**src/rtl/packet_router_pkg.sv**
```systemverilog
// Shared types for the packet router / arbiter slice.
// Arbiter FSM states, input count and stream-ID type.
package packet_router_pkg;

    localparam int NUM_ARB_INPUTS = 2;

    typedef enum logic [1:0] {
        IDLE,
        GRANT0,
        GRANT1,
        DRAIN
    } arb_state_t;

    typedef logic [$clog2(NUM_ARB_INPUTS)-1:0] tid_t;

endpackage

```
**src/rtl/axis_skid_buffer.sv**
```systemverilog
// Two-entry registered output stage: all outputs come from flops,
// and upstream ready depends only on occupancy, never on o_ready.
module axis_skid_buffer #(
    parameter int W = 34
) (
    input  logic         clk,
    input  logic         resetn,
    input  logic [W-1:0] i_data,
    input  logic         i_valid,
    output logic         o_ready_up,
    output logic [W-1:0] o_data,
    output logic         o_valid,
    input  logic         i_ready_dn
);

    logic [W-1:0] r_head;
    logic [W-1:0] r_tail;
    logic         r_head_vld;
    logic         r_tail_vld;
    logic         w_push;
    logic         w_pop;

    assign o_ready_up = ~r_tail_vld;
    assign o_data     = r_head;
    assign o_valid    = r_head_vld;
    assign w_push     = i_valid & ~r_tail_vld;
    assign w_pop      = r_head_vld & i_ready_dn;

    // Head is the output register; tail only fills when head is stalled.
    always_ff @(posedge clk or negedge resetn) begin
        if (!resetn) begin
            r_head     <= '0;
            r_tail     <= '0;
            r_head_vld <= 1'b0;
            r_tail_vld <= 1'b0;
        end else if (w_push) begin
            if (!r_head_vld || w_pop) begin
                r_head     <= i_data;
                r_head_vld <= 1'b1;
            end else begin
                r_tail     <= i_data;
                r_tail_vld <= 1'b1;
            end
        end else if (w_pop) begin
            if (r_tail_vld) begin
                r_head     <= r_tail;
                r_tail_vld <= 1'b0;
            end else begin
                r_head_vld <= 1'b0;
            end
        end
    end

endmodule

```
**src/rtl/axis_packet_arbiter.sv**
```systemverilog
// Packet-atomic round-robin merge of two AXI-Stream inputs.
// Optional max-length truncation: define PKT_ARB_MAXLEN_EN.
module axis_packet_arbiter
    import packet_router_pkg::*;
#(
    parameter int TDATA_WIDTH = 32,
    parameter int MAX_BEATS   = 256
) (
    input  logic                   clk,
    input  logic                   resetn,
    input  logic [TDATA_WIDTH-1:0] s0_axis_tdata,
    input  logic                   s0_axis_tlast,
    input  logic                   s0_axis_tvalid,
    output logic                   s0_axis_tready,
    input  logic [TDATA_WIDTH-1:0] s1_axis_tdata,
    input  logic                   s1_axis_tlast,
    input  logic                   s1_axis_tvalid,
    output logic                   s1_axis_tready,
    output logic [TDATA_WIDTH-1:0] m_axis_tdata,
    output logic                   m_axis_tlast,
    output logic [0:0]             m_axis_tid,
    output logic                   m_axis_tvalid,
    input  logic                   m_axis_tready
);

    localparam int SB_W = TDATA_WIDTH + 2;

    if ((TDATA_WIDTH != 32 && TDATA_WIDTH != 64 &&
         TDATA_WIDTH != 128 && TDATA_WIDTH != 256) ||
        MAX_BEATS < 2) begin : g_param_check
        $error("axis_packet_arbiter: illegal parameter value");
    end

    arb_state_t             r_state;
    arb_state_t             w_next;
    tid_t                   r_last_grant;
    logic                   w_sel_valid;
    logic                   w_sel_last;
    logic                   w_sel_ready;
    logic                   w_push;
    logic                   w_push_last;
    logic                   w_sb_ready;
    logic [TDATA_WIDTH-1:0] w_sel_data;
    logic [SB_W-1:0]        w_sb_in;
    logic [SB_W-1:0]        w_sb_out;

`ifdef PKT_ARB_MAXLEN_EN
    localparam int CNT_W = $clog2(MAX_BEATS + 1);
    logic [CNT_W-1:0] r_beats;
    logic             w_trunc;

    assign w_trunc = ~w_sel_last &
                     (r_beats == CNT_W'(MAX_BEATS - 1));
`endif

    // r_last_grant doubles as the current owner while granted
    assign w_sel_valid = r_last_grant[0] ? s1_axis_tvalid : s0_axis_tvalid;
    assign w_sel_last  = r_last_grant[0] ? s1_axis_tlast  : s0_axis_tlast;
    assign w_sel_data  = r_last_grant[0] ? s1_axis_tdata  : s0_axis_tdata;

    assign s0_axis_tready = w_sel_ready & ~r_last_grant[0];
    assign s1_axis_tready = w_sel_ready &  r_last_grant[0];

    assign w_sb_in = {w_sel_data, w_push_last, r_last_grant};

    // Arbiter state register
    always_ff @(posedge clk or negedge resetn) begin
        if (!resetn) r_state <= IDLE;
        else         r_state <= w_next;
    end

    // Next state, input ready and push control
    always_comb begin
        w_next      = r_state;
        w_sel_ready = 1'b0;
        w_push      = 1'b0;
        w_push_last = w_sel_last;
        unique case (r_state)
            IDLE: begin
                if (s0_axis_tvalid &&
                    (!s1_axis_tvalid || r_last_grant == 1'b1))
                    w_next = GRANT0;
                else if (s1_axis_tvalid)
                    w_next = GRANT1;
            end
            GRANT0, GRANT1: begin
                w_sel_ready = w_sb_ready;
                w_push      = w_sel_valid & w_sb_ready;
`ifdef PKT_ARB_MAXLEN_EN
                if (w_push && w_trunc) begin
                    w_push_last = 1'b1;
                    w_next      = DRAIN;
                end else if (w_push && w_sel_last) begin
                    w_next = IDLE;
                end
`else
                if (w_push && w_sel_last)
                    w_next = IDLE;
`endif
            end
            DRAIN: begin
                w_sel_ready = 1'b1;
                if (w_sel_valid && w_sel_last)
                    w_next = IDLE;
            end
            default: w_next = IDLE;
        endcase
    end

    // Round-robin pointer, updated when a grant is issued
    always_ff @(posedge clk or negedge resetn) begin
        if (!resetn)
            r_last_grant <= 1'b1;
        else if (r_state == IDLE && w_next != IDLE)
            r_last_grant <= (w_next == GRANT1);
    end

`ifdef PKT_ARB_MAXLEN_EN
    // Beats forwarded in the current packet
    always_ff @(posedge clk or negedge resetn) begin
        if (!resetn)
            r_beats <= '0;
        else if (r_state == IDLE)
            r_beats <= '0;
        else if (w_push)
            r_beats <= r_beats + 1'b1;
    end
`endif

    axis_skid_buffer #(
        .W (SB_W)
    ) u_skid (
        .clk        (clk),
        .resetn     (resetn),
        .i_data     (w_sb_in),
        .i_valid    (w_push),
        .o_ready_up (w_sb_ready),
        .o_data     (w_sb_out),
        .o_valid    (m_axis_tvalid),
        .i_ready_dn (m_axis_tready)
    );

    assign m_axis_tdata = w_sb_out[SB_W-1:2];
    assign m_axis_tlast = w_sb_out[1];
    assign m_axis_tid   = w_sb_out[0];

endmodule

```
**config.mk**
```make
export PLATFORM = asap7
export DESIGN_NAME = axis_packet_arbiter
export DESIGN_NICKNAME = d
export VERILOG_FILES = /design/src/rtl/packet_router_pkg.sv /design/src/rtl/axis_skid_buffer.sv /design/src/rtl/axis_packet_arbiter.sv
export SDC_FILE = /design/constraint.sdc
export NUM_CORES = 1
export LEC_CHECK = 0
export BUFFER_PORTS_ARGS = -buffer_cell BUFx2_ASAP7_75t_R
export CAP_MARGIN = 20
export CELL_PAD_IN_SITES_DETAIL_PLACEMENT = 1
export CELL_PAD_IN_SITES_GLOBAL_PLACEMENT = 1
export CORE_MARGIN = 1
export CORE_UTILIZATION = 25
export CORNER = TC
export CTS_BUF_LIST = BUFx16f_ASAP7_75t_R
export DETAILED_ROUTE_END_ITERATION = 8
export MAX_ROUTING_LAYER = M5
export PLACE_DENSITY = 0.62
export REMOVE_ABC_BUFFERS = 1
export SYNTH_ARGS = -nofsm -noshare
export SYNTH_HDL_FRONTEND = slang
export SYNTH_SLANG_ARGS = --single-unit
export TNS_END_PERCENT = 30
```
**constraint.sdc**
```tcl
# times in ps, capacitances in fF
create_clock -name clk -period 430 [get_ports clk]
set_input_delay 43 -clock clk [delete_from_list [all_inputs] [get_ports clk]]
set_output_delay 43 -clock clk [all_outputs]
set_load 2 [all_outputs]
```
==> Word level (Yosys, flattened, before mapping) <==
Index checks and enable logic that the tools add are counted.
{ "word_totals": {"out_inout_bits": 37, "word_cells": 59, "reg_bits": 73, "in_bits": 71} }
{ "classes": {"reduce_logical": 17, "muxes": 21, "eq_ne": 7, "bitwise_logic": 8} }
{ "ops": {"columns": ["operator", "n"], "rows": [
  ["$mux 34", 4],
  ["$mux 32", 1],
  ["$mux 1", 10],
  ["$mux 2", 4],
  ["$eq 2x2->1 const B", 3],
  ["$ne 2x2->1 const B", 3],
  ["$pmux 2 s3", 1],
  ["$reduce_and 3->1", 2],
  ["$reduce_bool 2->1", 3],
  ["$and 1x1->1", 5],
  ["$logic_and 1x1->1", 4],
  ["$reduce_and 2->1", 2],
  ["$not 1->1", 3],
  ["$eq 2x1->1 const B", 1],
  ["$logic_not 1->1", 2],
  ["$logic_not 2->1", 1],
  ["$logic_or 1x1->1", 2],
  ["$pmux 1 s2", 1],
  ["$reduce_or 2->1", 1]
]} }

==> Depth between registers and ports, before layout <==
Gate-level depths: netlist of the first run.
{ "depth": {"ltp_word": 7, "mapped_depth": 6, "depth_no_buf": 4} }

==> Hierarchy <==
A second synthesis of the first run with hierarchy kept.
{ "hier_totals": {"cells_unflattened": 453, "area_unflattened_um2": 62.402} }
{ "modules_own_cells": {"columns": ["module", "instances", "cells_per_inst", "area_each_um2"], "rows": [
  ["axis_skid_buffer", 1, 351, 52.138],
  ["axis_packet_arbiter", 1, 102, 10.264]
]} }

==> Worst setup path after synthesis of the first run <==
Ideal clock, no wire load.
{ "synth_path": {"path_kind": "flip-flop to flip-flop", "from": "register r_state[0]", "to": "register u_skid.r_head[10] (netlist: u_skid.o_data[10])", "setup_ps": 28.5, "setup_slack_ps": 162.8, "period_less_slack_ps": 267.2, "arrival_ps": 238.8, "path_stages_with_launch": 7, "required_time_ps": 401.5, "n_path_buf": 2, "cell_sequence": "DFFASRHQNx1 -> XOR2x2 -> OA211x2 -> BUFx6f -> AOI21x1 -> BUFx6f -> AOI221x1"} }
{ "synth_between": {"elab_chain_len": 6} }
{ "synth_rtl": {"columns": ["element", "line_no", "text"], "rows": [
  ["from (decl)", "axis_packet_arbiter.sv:34", "arb_state_t r_state;"],
  ["from (signal assigned)", "axis_packet_arbiter.sv:69", "else r_state <= w_next;"],
  ["$eq 2x1->1 / $eq 2x2->1 (equally long branches)", "axis_packet_arbiter.sv:78", "unique case (r_state)"],
  ["$reduce_or 2->1 *", "axis_packet_arbiter.sv:78", null],
  ["$mux 1 *", "axis_packet_arbiter.sv:78", null],
  ["$and 1x1->1 *", "axis_skid_buffer.sv:26", "assign w_push = i_valid & ~r_tail_vld;"],
  ["$ne 2x2->1 (no source line) / $reduce_bool 2->1 (equally long branches)", null, null],
  ["$reduce_and 3->1 (no source line)", null, null],
  ["to (signal assigned)", "axis_skid_buffer.sv:38", "r_head <= i_data;"],
  ["to (signal assigned)", "axis_skid_buffer.sv:46", "r_head <= r_tail;"],
  ["to (decl)", "axis_skid_buffer.sv:16", "logic [W-1:0] r_head;"]
]} }
Every way passes the cells marked *; elsewhere a longest branch is shown, timed or not.
A chain may end at the register's enable or synchronous reset.

==> Worst setup path in the final report of the first run <==
{ "layout_path": {"from": "register r_last_grant", "to": "register u_skid.r_head[4] (netlist: u_skid.o_data[4])"} }
{ "layout_between": {"elab_chain_len": 6} }
{ "layout_rtl": {"columns": ["element", "line_no", "text"], "rows": [
  ["from (decl)", "axis_packet_arbiter.sv:36", "tid_t r_last_grant;"],
  ["from (signal assigned)", "axis_packet_arbiter.sv:115", "r_last_grant <= (w_next == GRANT1);"],
  ["$mux 1", "axis_packet_arbiter.sv:57", "assign w_sel_valid = r_last_grant[0] ? s1_axis_tvalid : s0_axis_tvalid;"],
  ["$and 1x1->1", "axis_packet_arbiter.sv:88", "w_push = w_sel_valid & w_sb_ready;"],
  ["$mux 1", "axis_packet_arbiter.sv:78", null],
  ["$and 1x1->1", "axis_skid_buffer.sv:26", null],
  ["$ne 2x2->1 (no source line) / $reduce_bool 2->1 (equally long branches)", null, null],
  ["$reduce_and 3->1 (no source line)", null, null]
]} }
Several ways; a longest one is shown, not always the timed one. The select of a mux whose other input is x is not followed.

==> impl_table.tex, run 1 <==
\begin{tabular}{lr}
\hline
Metric & Value \\
\hline
\multicolumn{2}{l}{\textbf{Critical path}} \\
Critical path, cell by cell & AND2x2 > AO21x2 > AOI21x1 > BUFx3 > AOI221x1 \\
Largest stage delay, worst path & 88 ps \\
Family of cells with the greatest summed delay on the critical path & compound AO/OA/AOI/OAI gates \\
Worst EP required & 465 ps \\
Crit path buf inv count & 1 \\
Critical path class & flop to flop \\
Arrival time reported for the critical path endpoint & 374 ps \\
Nature of the critical path endpoint & flop \\
Cell type of the slowest stage on the worst timing path & DFFASRHQNx1\_ASAP7\_75t\_R \\
Maximum fanout count along the critical path & 33 \\
Startpoint Class & flop \\
\multicolumn{2}{l}{\textbf{GRT}} \\
Wire length of the first global-routing pass & 2430 um \\
Largest net degree at the start of global routing & 48 \\
Overflow left after global routing & 0 \\
Via count of the first global-routing pass & 4598 \\
Overall routing resource usage & 8.15\% \\
\multicolumn{2}{l}{\textbf{Routing}} \\
Average vias per placed instance & 6.71 \\
Post-detailed-routing wire length & 1520 um \\
Routed wire per std cell & 2.29 um \\
Number of detailed-route iterations in the first pass & 2 \\
Number of DRC violations after detailed routing & 0 \\
Initial DRC count & 90 \\
Detailed-route via count & 4456 \\
Number of nets still failing antenna checks after routing & 0 \\
\multicolumn{2}{l}{\textbf{STA}} \\
Max\_slew headroom & 48.8\% \\
Final cycle utilization of the critical path & 79.0\% \\
Highest achievable clock rate & 2940 MHz \\
Worst Tran Pin Value & 164 ps \\
Final Hold Violating Endpoints & 0 \\
Setup TNS & 0 ps \\
Post-route clock skew & 4.23 ps \\
Min Tclk post-route & 340 ps \\
Final count of pins violating max slew & 0 \\
Final-report setup violation count & 0 \\
Final hold slack & 13.8 ps \\
RSZ-0062 raised after global routing & no \\
\multicolumn{2}{l}{\textbf{Placed design}} \\
Detail Placement HPWL & 1050 um \\
Instance area at placement & 71.9 um2 \\
Final GP Congestion & 0.569 \\
Input/output buffers & 107 \\
\multicolumn{2}{l}{\textbf{Logic synthesis}} \\
XOR/XNOR share of the synthesized area & 0.270\% \\
Post-synthesis instance total & 382 \\
Main area contributors after synthesis & DFFASRHQNx1\_ASAP7\_75t\_R (47\%), AOI21x1\_ASAP7\_75t\_R (13\%), AOI221x1\_ASAP7\_75t\_R (11\%) \\
Warnings from Yosys & 1 \\
Average instance area after synthesis & 0.156 um2 \\
Compound-gate portion of the synthesized area & 26.9\% \\
Most area-hungry cell type in the Yosys netlist & DFFASRHQNx1\_ASAP7\_75t\_R \\
Total standard cell area after synthesis & 59.5 um2 \\
Adder-cell share of the synthesized area & 0.221\% \\
Dominant combinational cell family by area after synthesis & compound AO/OA/AOI/OAI gates \\
Number of unique standard cell types used by synthesis & 25 \\
Synthesized-area fraction occupied by and/or/nand/nor cells & 18.1\% \\
Number of synthesized register bits & 73 \\
Share of the yosys chip area belonging to registers & 46.5\% \\
Fraction of synthesized cell area taken by the top area cell type & 46.5\% \\
\multicolumn{2}{l}{\textbf{Floorplan}} \\
Count of standard-cell rows & 56 \\
Horizontal extent of the die & 17.4 um \\
Standard cell core area & 233 um2 \\
I/O pin count & 108 \\
Vertical die dimension & 17.4 um \\
Die area & 304 um2 \\
Starting utilization of the core area & 25.6\% \\
\multicolumn{2}{l}{\textbf{Clock network}} \\
Maximum buffer depth of the clock tree & 2 \\
Worst skew pair latency & 47 ps \\
Clock transition at path regs & 11 ps \\
Quantity of gates resized following cts & 0 \\
CTS hold repair buffers & 0 \\
Number of CTS-inserted buffers & 9 \\
CTS H-tree lvls & 3 \\
Number of clock sinks & 73 \\
Cell at the root of the clock tree & BUFx16f\_ASAP7\_75t\_R \\
Clock tree from TritonCTS & done \\
Post-CTS Repair Setup Buffers & 0 \\
\multicolumn{2}{l}{\textbf{Power}} \\
Comb power frac & 45.4\% \\
Maximum VDD drop & 0.00454 V \\
Power spent charging and discharging nets & 515 uW \\
Cell internal power dissipation & 709 uW \\
Switching share of power & 42.0\% \\
Sequential Power Share & 35.2\% \\
Clock Power Share & 19.5\% \\
Power, Total & 1220 uW \\
Leak & 0.0483 uW \\
Pwr dens & 16300 mW/mm2 \\
\multicolumn{2}{l}{\textbf{Cells and area}} \\
Area delta synth->final & 26.5\% \\
Total Nets Final & 618 \\
Inserted Diodes & 0 \\
Final design area excluding fillers & 75.2 um2 \\
Count of fill cells added during filler insertion & 1267 \\
Fraction of final layout cells sized beyond drive strength 1 & 32.6\% \\
\multicolumn{2}{l}{\textbf{Min path}} \\
Hold crit path type & primary input to async pin \\
\multicolumn{2}{l}{\textbf{Flow run}} \\
MaxCap Viol Count & 0 \\
\multicolumn{2}{l}{\textbf{Outcome}} \\
Result of the run & finished, final reports clean \\
\hline
\end{tabular}
-- synth_stat cells --
cell type,number
DFFASRHQNx1_ASAP7_75t_R,73
AOI21x1_ASAP7_75t_R,68
INVx1_ASAP7_75t_R,40
AND2x2_ASAP7_75t_R,38
AND4x1_ASAP7_75t_R,36
AND3x1_ASAP7_75t_R,35
AOI221x1_ASAP7_75t_R,33
BUFx2_ASAP7_75t_R,32
AO21x1_ASAP7_75t_R,5
BUFx6f_ASAP7_75t_R,4
NAND2x1_ASAP7_75t_R,3
AO32x1_ASAP7_75t_R,2
AO221x1_ASAP7_75t_R,1
AOI211x1_ASAP7_75t_R,1
AOI22x1_ASAP7_75t_R,1
INVx2_ASAP7_75t_R,1
MAJx2_ASAP7_75t_R,1
NAND3x1_ASAP7_75t_R,1
NOR2x1_ASAP7_75t_R,1
OA211x2_ASAP7_75t_R,1
OA21x2_ASAP7_75t_R,1
OR2x2_ASAP7_75t_R,1
OR3x1_ASAP7_75t_R,1
TIEHIx1_ASAP7_75t_R,1
XOR2x2_ASAP7_75t_R,1
-- registers in the layout (all words and copies together) (netlist names) --
name and cells:
r_state 2, u_skid.o_valid 1, u_skid.o_data 34, r_last_grant 1
u_skid.r_tail 34, u_skid.r_tail_vld 1
-- stage by stage --
step                      setup slack, ps  utilization [%]  instances
after floorplan                      -372                -        418
after global placement               96.2             30.9        648
after detailed placement             90.4             30.9        648
after CTS                            88.6             32.3        664
after global routing                 74.7             32.3        664
final                                90.2             32.3        664
-- placed cells by master (no fill, tap or decap), types with 2 or more instances in the layout --
master | netlist | routed
NAND2x1_ASAP7_75t_R | 3 | 3
AND2x2_ASAP7_75t_R | 38 | 38
BUFx16f_ASAP7_75t_R | 0 | 9
AND4x1_ASAP7_75t_R | 36 | 36
BUFx3_ASAP7_75t_R | 0 | 9
TIEHIx1_ASAP7_75t_R | 1 | 73
INVx1_ASAP7_75t_R | 40 | 39
INVx3_ASAP7_75t_R | 0 | 3
AOI21x1_ASAP7_75t_R | 68 | 68
AND3x1_ASAP7_75t_R | 35 | 35
BUFx2_ASAP7_75t_R | 32 | 107
DFFASRHQNx1_ASAP7_75t_R | 73 | 73
AOI221x1_ASAP7_75t_R | 33 | 33
AO32x1_ASAP7_75t_R | 2 | 2
INVx2_ASAP7_75t_R | 1 | 6
AO21x1_ASAP7_75t_R | 5 | 4
BUFx6f_ASAP7_75t_R | 4 | 2
-- worst register-to-register path: stages (launching register included) --
cell and delay (ps):
DFFASRHQNx1_ASAP7_75t_R 88, AND2x2_ASAP7_75t_R 41, AO21x2_ASAP7_75t_R 62, AOI21x1_ASAP7_75t_R 26, BUFx3_ASAP7_75t_R 68, AOI221x1_ASAP7_75t_R 43
-- routing by layer --
metal  vias up  wire length, um  GRT usage [%]
M7           -                0              -
M6           0                0              -
M5           0               68           2.13
M4          70               96           1.91
M3         201              731           12.6
M2        2559              621           13.9
M1        1626                -              -
-- cell families after synthesis --
family | Yosys count
simple gates | 116
fa+ha+maj | 1
buf+inv | 77
other cells | 1
flops | 73
compound gates | 113
xor+xnor | 1
-- power groups by stage --
stage	logic, uW	registers, uW	clock network (uW)
2_1_floorplan	402	427	0
3_3_place_gp	554	433	0
3_5_place_dp	564	435	0
4_1_cts	564	432	240
5_1_grt	593	438	247
6_report	555	431	238
-- path summary, 6_finish.rpt --
| kind | from | to | slack (ps) | cells after the start |
|---|---|---|---|---|
| max reg2reg | r_last_grant$_DFFE_PN1P_ | u_skid.o_data[4]$_DFFE_PN0P_ | 90 | 5 |
| min in group clk | m_axis_tready | u_skid.r_tail_vld$_DFFE_PN0P_ | 28 | 3 |
| min | resetn | u_skid.o_data[26]$_DFFE_PN0P_ | 14 | 1 |
| min reg2reg | u_skid.r_tail[0]$_DFFE_PN0P_ | u_skid.r_tail[0]$_DFFE_PN0P_ | 59 | 1 |
| max in group asynchronous | resetn | u_skid.r_tail[9]$_DFFE_PN0P_ | 312 | 2 |
| max | r_last_grant$_DFFE_PN1P_ | u_skid.o_data[4]$_DFFE_PN0P_ | 90 | 5 |
-- layout make-up --
| class | instances | area (um2) | share of cell area [%] |
|---|---|---|---|
| Sequential cell | 73 | 27.7 | 36.8 |
| Tie cell | 73 | 3.19 | 4.24 |
| Timing Repair Buffer | 118 | 8.88 | 11.8 |
| Clock buffer | 9 | 2.89 | 3.84 |
| Clock inverter | 7 | 0.452 | 0.601 |
| Tap cell | 112 | 3.27 | 4.34 |
| Multi-Input combinational cell | 231 | 27.1 | 36.0 |
| Inverter | 41 | 1.82 | 2.42 |
Note: power is estimated with default switching activity, not from simulation.
==> run 2, diff against run 1 <==
PLACE_DENSITY = 0.63   (was 0.62)
clock period = 300 ps   (was 430 ps; I/O delays follow)
==> impl_table.tex, run 2 (synthesis results as in run 1) <==
\begin{tabular}{lr}
\hline
Metric & Value \\
\hline
\multicolumn{2}{l}{\textbf{Outcome}} \\
Result of the run & finished, final reports clean \\
\multicolumn{2}{l}{\textbf{Placed design}} \\
Instance area at placement & 72.7 um2 \\
Input/output buffers & 107 \\
Detail Placement HPWL & 1080 um \\
Final GP Congestion & 0.577 \\
\multicolumn{2}{l}{\textbf{Cells and area}} \\
Inserted Diodes & 0 \\
Commonest non-fill, non-tap cell in the layout & BUFx2\_ASAP7\_75t\_R \\
Final design area excluding fillers & 76.1 um2 \\
Final core utilization & 32.7\% \\
Fraction of final layout cells sized beyond drive strength 1 & 33.5\% \\
Leading cell types in the layout, fill and taps excluded & BUFx2\_ASAP7\_75t\_R (108), DFFASRHQNx1\_ASAP7\_75t\_R (73), TIEHIx1\_ASAP7\_75t\_R (73) \\
Count of fill cells added during filler insertion & 1321 \\
Total Nets Final & 627 \\
Area delta synth->final & 27.9\% \\
\multicolumn{2}{l}{\textbf{STA}} \\
Max\_slew headroom & 65.0\% \\
Final-report setup violation count & 0 \\
RSZ-0062 raised after global routing & no \\
Highest achievable clock rate & 3670 MHz \\
Final cycle utilization of the critical path & 90.7\% \\
Final Hold Violating Endpoints & 0 \\
Post-route clock skew & 3.41 ps \\
Final count of pins violating max slew & 0 \\
Min Tclk post-route & 272 ps \\
Worst Tran Pin Value & 112 ps \\
\multicolumn{2}{l}{\textbf{Clock network}} \\
Cell at the root of the clock tree & BUFx16f\_ASAP7\_75t\_R \\
Worst skew pair latency & 47 ps \\
Clock tree from TritonCTS & done \\
Clock transition at path regs & 11 ps \\
Maximum buffer depth of the clock tree & 2 \\
Number of CTS-inserted buffers & 9 \\
CTS H-tree lvls & 3 \\
Post-CTS Repair Setup Buffers & 0 \\
Number of clock sinks & 73 \\
\multicolumn{2}{l}{\textbf{Floorplan}} \\
Horizontal extent of the die & 17.4 um \\
I/O pin count & 108 \\
Standard cell core area & 233 um2 \\
Vertical die dimension & 17.4 um \\
Die area & 304 um2 \\
Count of standard-cell rows & 56 \\
Starting utilization of the core area & 25.6\% \\
\multicolumn{2}{l}{\textbf{GRT}} \\
Via count of the first global-routing pass & 4543 \\
Highest-utilization routing layer at the global route stage & M2 \\
M2 global-route usage & 13.7\% \\
Largest net degree at the start of global routing & 40 \\
M4 track utilization from global routing & 1.49\% \\
Grt M3 use & 12.4\% \\
Overall routing resource usage & 7.98\% \\
Wire length of the first global-routing pass & 2350 um \\
Overflow left after global routing & 0 \\
\multicolumn{2}{l}{\textbf{Routing}} \\
Number of DRC violations after detailed routing & 0 \\
WL M4 & 95 um \\
Routed wire per std cell & 2.26 um \\
Length of routed wiring on M2 & 606 um \\
Average vias per placed instance & 6.73 \\
Initial DRC count & 50 \\
Length of routed M3 wiring & 744 um \\
Number of detailed-route iterations in the first pass & 3 \\
Post-detailed-routing wire length & 1520 um \\
Detailed-route via count & 4531 \\
Number of nets still failing antenna checks after routing & 0 \\
\multicolumn{2}{l}{\textbf{Critical path}} \\
Critical path class & flop to flop \\
Maximum fanout count along the critical path & 35 \\
Nature of the critical path endpoint & flop \\
Arrival time reported for the critical path endpoint & 312 ps \\
Worst EP required & 340 ps \\
Startpoint Class & flop \\
\multicolumn{2}{l}{\textbf{Flow run}} \\
MaxCap Viol Count & 0 \\
\multicolumn{2}{l}{\textbf{Min path}} \\
Hold crit path type & primary input to flop \\
\multicolumn{2}{l}{\textbf{Power}} \\
Pwr dens & 23400 mW/mm2 \\
Maximum VDD drop & 0.00670 V \\
Leak & 0.0495 uW \\
\hline
\end{tabular}
==> run 2: where the power goes <==
group,switching (uW),leakage (uW),internal [uW]
logic,505,0.0305,323
registers,112,0.0139,500
clock network,126,0.00504,212
==> run 2: final timing paths <==
kind | from | to | slack (ps) | cells past startpoint
min reg2reg | u_skid.r_tail[5]$_DFFE_PN0P_ | u_skid.r_tail[5]$_DFFE_PN0P_ | 60 | 1
max reg2reg | r_state[1]$_DFF_PN0_ | u_skid.r_tail[29]$_DFFE_PN0P_ | 28 | 5
min | m_axis_tready | u_skid.r_tail_vld$_DFFE_PN0P_ | 13 | 3
max | r_state[1]$_DFF_PN0_ | u_skid.r_tail[29]$_DFFE_PN0P_ | 28 | 5
max in group asynchronous | resetn | u_skid.o_data[4]$_DFFE_PN0P_ | 188 | 3
min in group asynchronous | resetn | u_skid.o_data[22]$_DFFE_PN0P_ | 15 | 2
==> run 2: what timing repair did <==
action,in CTS,in global routing
gates resized for setup,0,0
hold buffers,1,0
endpoints found under the hold margin,8,0
==> run 2: layout make-up <==
| type | instances | area, um2 | area share [%] |
|---|---|---|---|
| clock inverter | 7 | 0.452 | 0.594 |
| tap | 112 | 3.27 | 4.29 |
| clock buffer | 9 | 2.89 | 3.79 |
| tie | 73 | 3.19 | 4.20 |
| inverter | 41 | 1.82 | 2.40 |
| sequential | 73 | 27.7 | 36.4 |
| multi-input combinational | 231 | 27.1 | 35.6 |
| timing repair buffer | 127 | 9.71 | 12.8 |
==> run 2: critical path: stages (launching register included) <==
cell and delay (ps):
DFFASRHQNx1_ASAP7_75t_R 74, XOR2x2_ASAP7_75t_R 44, AND2x2_ASAP7_75t_R 24, BUFx3_ASAP7_75t_R 53, AND4x1_ASAP7_75t_R 49, AOI21x1_ASAP7_75t_R 12
==> run 2: per-layer routing <==
metal	part of all wire (%)	up-vias
M7	0	-
M4	6.3	77
M2	40	2556
M6	0	0
M5	4.8	0
M3	49	254
M1	-	1644
==> run 2: through the flow <==
step	setup slack [ps]	cells	setup TNS, ps	hold WS [ps]	total power, uW
global placement	42.0	656	0	48.7	1440
global route	20.7	673	0	11.7	1850
floorplan	-502	418	-34297	3.33	1190
detailed placement	35.8	656	0	50.0	1450
CTS	30.0	673	0	10.1	1790
finish	27.8	673	0	12.6	1780
==> run 3, diff against run 2 <==
ABC_AREA = 1   (was not set)
CAP_MARGIN = 10   (was 20)
==> impl_table.tex, run 3 <==
\begin{tabular}{lr}
\hline
Metric & Value \\
\hline
\multicolumn{2}{l}{\textbf{Routing}} \\
Detailed-route via count & 5200 \\
Number of DRC violations after detailed routing & 0 \\
Routed wire per std cell & 1.93 um \\
Average vias per placed instance & 6.03 \\
Initial DRC count & 60 \\
Number of detailed-route iterations in the first pass & 3 \\
Post-detailed-routing wire length & 1670 um \\
Number of nets still failing antenna checks after routing & 0 \\
\multicolumn{2}{l}{\textbf{Clock network}} \\
CTS H-tree lvls & 3 \\
Maximum buffer depth of the clock tree & 2 \\
Clock transition at path regs & 10 ps \\
Worst skew pair latency & 48 ps \\
Cell at the root of the clock tree & BUFx16f\_ASAP7\_75t\_R \\
Clock tree from TritonCTS & done \\
Number of clock sinks & 73 \\
Number of CTS-inserted buffers & 9 \\
\multicolumn{2}{l}{\textbf{Critical path}} \\
Worst r2r path cells & 8 \\
Nature of the critical path endpoint & flop \\
Largest stage delay, worst path & 58 ps \\
Critical path class & flop to flop \\
Cell type of the slowest stage on the worst timing path & DFFASRHQNx1\_ASAP7\_75t\_R \\
Maximum fanout count along the critical path & 20 \\
Crit path buf inv count & 3 \\
Startpoint Class & flop \\
Family of cells with the greatest summed delay on the critical path & buffers and inverters \\
Critical path, cell by cell & BUFx3 > NOR2x1 > AOI21x1 > BUFx3 > AOI21x1 > BUFx10 > OAI21x1 > OAI21x1 \\
Arrival time reported for the critical path endpoint & 314 ps \\
Worst EP required & 325 ps \\
Critical path depth & 8 \\
\multicolumn{2}{l}{\textbf{Min path}} \\
Hold crit path type & primary input to flop \\
Worst hold path stage count & 3 \\
\multicolumn{2}{l}{\textbf{STA}} \\
Worst Tran Pin Value & 114 ps \\
Final Hold Violating Endpoints & 0 \\
Max\_slew headroom & 64.4\% \\
Minimum setup slack in the final design & 11.5 ps \\
Final hold slack & 13.4 ps \\
Final-report setup violation count & 0 \\
Post-route clock skew & 3.49 ps \\
RSZ-0062 raised after global routing & yes \\
Min Tclk post-route & 288 ps \\
Final count of pins violating max slew & 0 \\
Highest achievable clock rate & 3470 MHz \\
Final cycle utilization of the critical path & 96.2\% \\
\multicolumn{2}{l}{\textbf{Placed design}} \\
Post-placement cell count & 846 \\
Final GP Congestion & 0.537 \\
Detail Placement HPWL & 1220 um \\
Instance area at placement & 87.0 um2 \\
Pre-CTS WS & 14.0 ps \\
Input/output buffers & 107 \\
\multicolumn{2}{l}{\textbf{Outcome}} \\
Result of the run & finished, final reports clean \\
\multicolumn{2}{l}{\textbf{Logic synthesis}} \\
Top cells by count, synth & OAI21x1\_ASAP7\_75t\_R (141), INVx1\_ASAP7\_75t\_R (108), DFFASRHQNx1\_ASAP7\_75t\_R (73) \\
Number of unique standard cell types used by synthesis & 21 \\
Synthesized-area fraction occupied by and/or/nand/nor cells & 22.1\% \\
Share of the yosys chip area belonging to registers & 37.6\% \\
Most area-hungry cell type in the Yosys netlist & DFFASRHQNx1\_ASAP7\_75t\_R \\
Post-synthesis instance total & 559 \\
Dominant combinational cell family by area after synthesis & compound AO/OA/AOI/OAI gates \\
Total standard cell area after synthesis & 73.6 um2 \\
Main area contributors after synthesis & DFFASRHQNx1\_ASAP7\_75t\_R (38\%), OAI21x1\_ASAP7\_75t\_R (22\%), NAND2x1\_ASAP7\_75t\_R (8.6\%) \\
Fraction of synthesized cell area taken by the top area cell type & 37.6\% \\
Most numerous cell in the Yosys netlist & OAI21x1\_ASAP7\_75t\_R \\
Async S/R FF share, synth & 100\% \\
Compound-gate portion of the synthesized area & 28.8\% \\
Dominant register cell in the synthesized netlist & DFFASRHQNx1\_ASAP7\_75t\_R \\
Warnings from Yosys & 1 \\
Average instance area after synthesis & 0.132 um2 \\
Adder-cell share of the synthesized area & 0\% \\
Number of synthesized register bits & 73 \\
XOR/XNOR share of the synthesized area & 0\% \\
\multicolumn{2}{l}{\textbf{GRT}} \\
M4 track utilization from global routing & 1.62\% \\
Largest net degree at the start of global routing & 46 \\
M2 global-route usage & 12.6\% \\
Via count of the first global-routing pass & 5086 \\
Overall routing resource usage & 7.58\% \\
Grt M3 use & 12.3\% \\
Overflow left after global routing & 0 \\
Highest-utilization routing layer at the global route stage & M2 \\
Wire length of the first global-routing pass & 2650 um \\
\multicolumn{2}{l}{\textbf{Cells and area}} \\
Leading cell types in the layout, fill and taps excluded & OAI21x1\_ASAP7\_75t\_R (141), INVx1\_ASAP7\_75t\_R (111), BUFx2\_ASAP7\_75t\_R (106) \\
Inserted Diodes & 0 \\
Number of standard cells in the final layout excluding fillers & 863 \\
Final core utilization & 31.2\% \\
Total Nets Final & 805 \\
Commonest non-fill, non-tap cell in the layout & OAI21x1\_ASAP7\_75t\_R \\
Area delta synth->final & 23.3\% \\
Final design area excluding fillers & 90.7 um2 \\
Fraction of final layout cells sized beyond drive strength 1 & 20.6\% \\
\multicolumn{2}{l}{\textbf{Floorplan}} \\
Standard cell core area & 291 um2 \\
Vertical die dimension & 19.2 um \\
Die area & 367 um2 \\
Starting utilization of the core area & 25.3\% \\
Count of standard-cell rows & 63 \\
Horizontal extent of the die & 19.2 um \\
I/O pin count & 108 \\
\multicolumn{2}{l}{\textbf{Power}} \\
Pwr dens & 25000 mW/mm2 \\
Leak & 0.0590 uW \\
Maximum VDD drop & 0.00937 V \\
\multicolumn{2}{l}{\textbf{Flow run}} \\
MaxCap Viol Count & 0 \\
\hline
\end{tabular}
run 3: layout make-up:
cell class / count / area (um2)
clock buffers: 9 / 2.89
clock inverters: 5 / 0.248
fillers: 1673 / 200
inverters: 110 / 4.84
multi-input cells: 336 / 37.4
flip-flops and latches: 73 / 27.7
well taps: 126 / 3.67
tie cells: 73 / 3.19
repair buffers: 131 / 10.8
run 3: path summary, 6_finish.rpt:
| kind | startpoint | end | slack, ps |
|---|---|---|---|
| setup / recovery | r_state[1]$_DFF_PN0_ | u_skid.o_data[22]$_DFFE_PN0P_ | 12 |
| hold / removal | m_axis_tready | u_skid.r_tail_vld$_DFFE_PN0P_ | 13 |
| setup reg to reg | r_state[1]$_DFF_PN0_ | u_skid.o_data[22]$_DFFE_PN0P_ | 12 |
| hold reg to reg | u_skid.r_tail[30]$_DFFE_PN0P_ | u_skid.r_tail[30]$_DFFE_PN0P_ | 60 |
| max in group asynchronous | resetn | u_skid.r_tail[9]$_DFFE_PN0P_ | 195 |
| min in group asynchronous | resetn | u_skid.r_tail[32]$_DFFE_PN0P_ | 15 |
run 3: tightest hold or removal path, cell delays in order:
cell and delay, ps:
BUFx2_ASAP7_75t_R 15, AO21x1_ASAP7_75t_R 19, NAND2x1_ASAP7_75t_R 9
run 3: logic make-up after synthesis:
logic type | after synthesis
simple gates | 154
other cells | 1
compound gates | 182
buf+inv | 149
flops | 73
run 3: routing by layer:
layer | wire length (um) | vias up | part of all wire [%]
M1 | - | 2023 | -
M2 | 683 | 2934 | 41
M3 | 841 | 172 | 50
M4 | 80 | 71 | 4.8
M5 | 61 | 0 | 3.7
M6 | 0 | 0 | 0
M7 | 0 | - | 0
run 3: what timing repair did:
action | in CTS | in global routing
setup endpoints to repair | 2 | 13
hold endpoints to repair | 1 | 0
hold buffers | 1 | 0
resized for setup | 6 | 4
setup buffers | 1 | 1
run 3: power breakdown:
group          switching [uW]  internal (uW)
clock                     122            208
combinational             887            450
sequential               89.8            513
total                    1100           1170
run 3: metrics by stage:
step | total power [uW] | TNS, ps
2_1_floorplan | 1590 | -44238
3_3_place_gp | 1940 | 0
3_5_place_dp | 1950 | 0
4_1_cts | 2300 | 0
5_1_grt | 2390 | -1.94
6_report | 2270 | 0
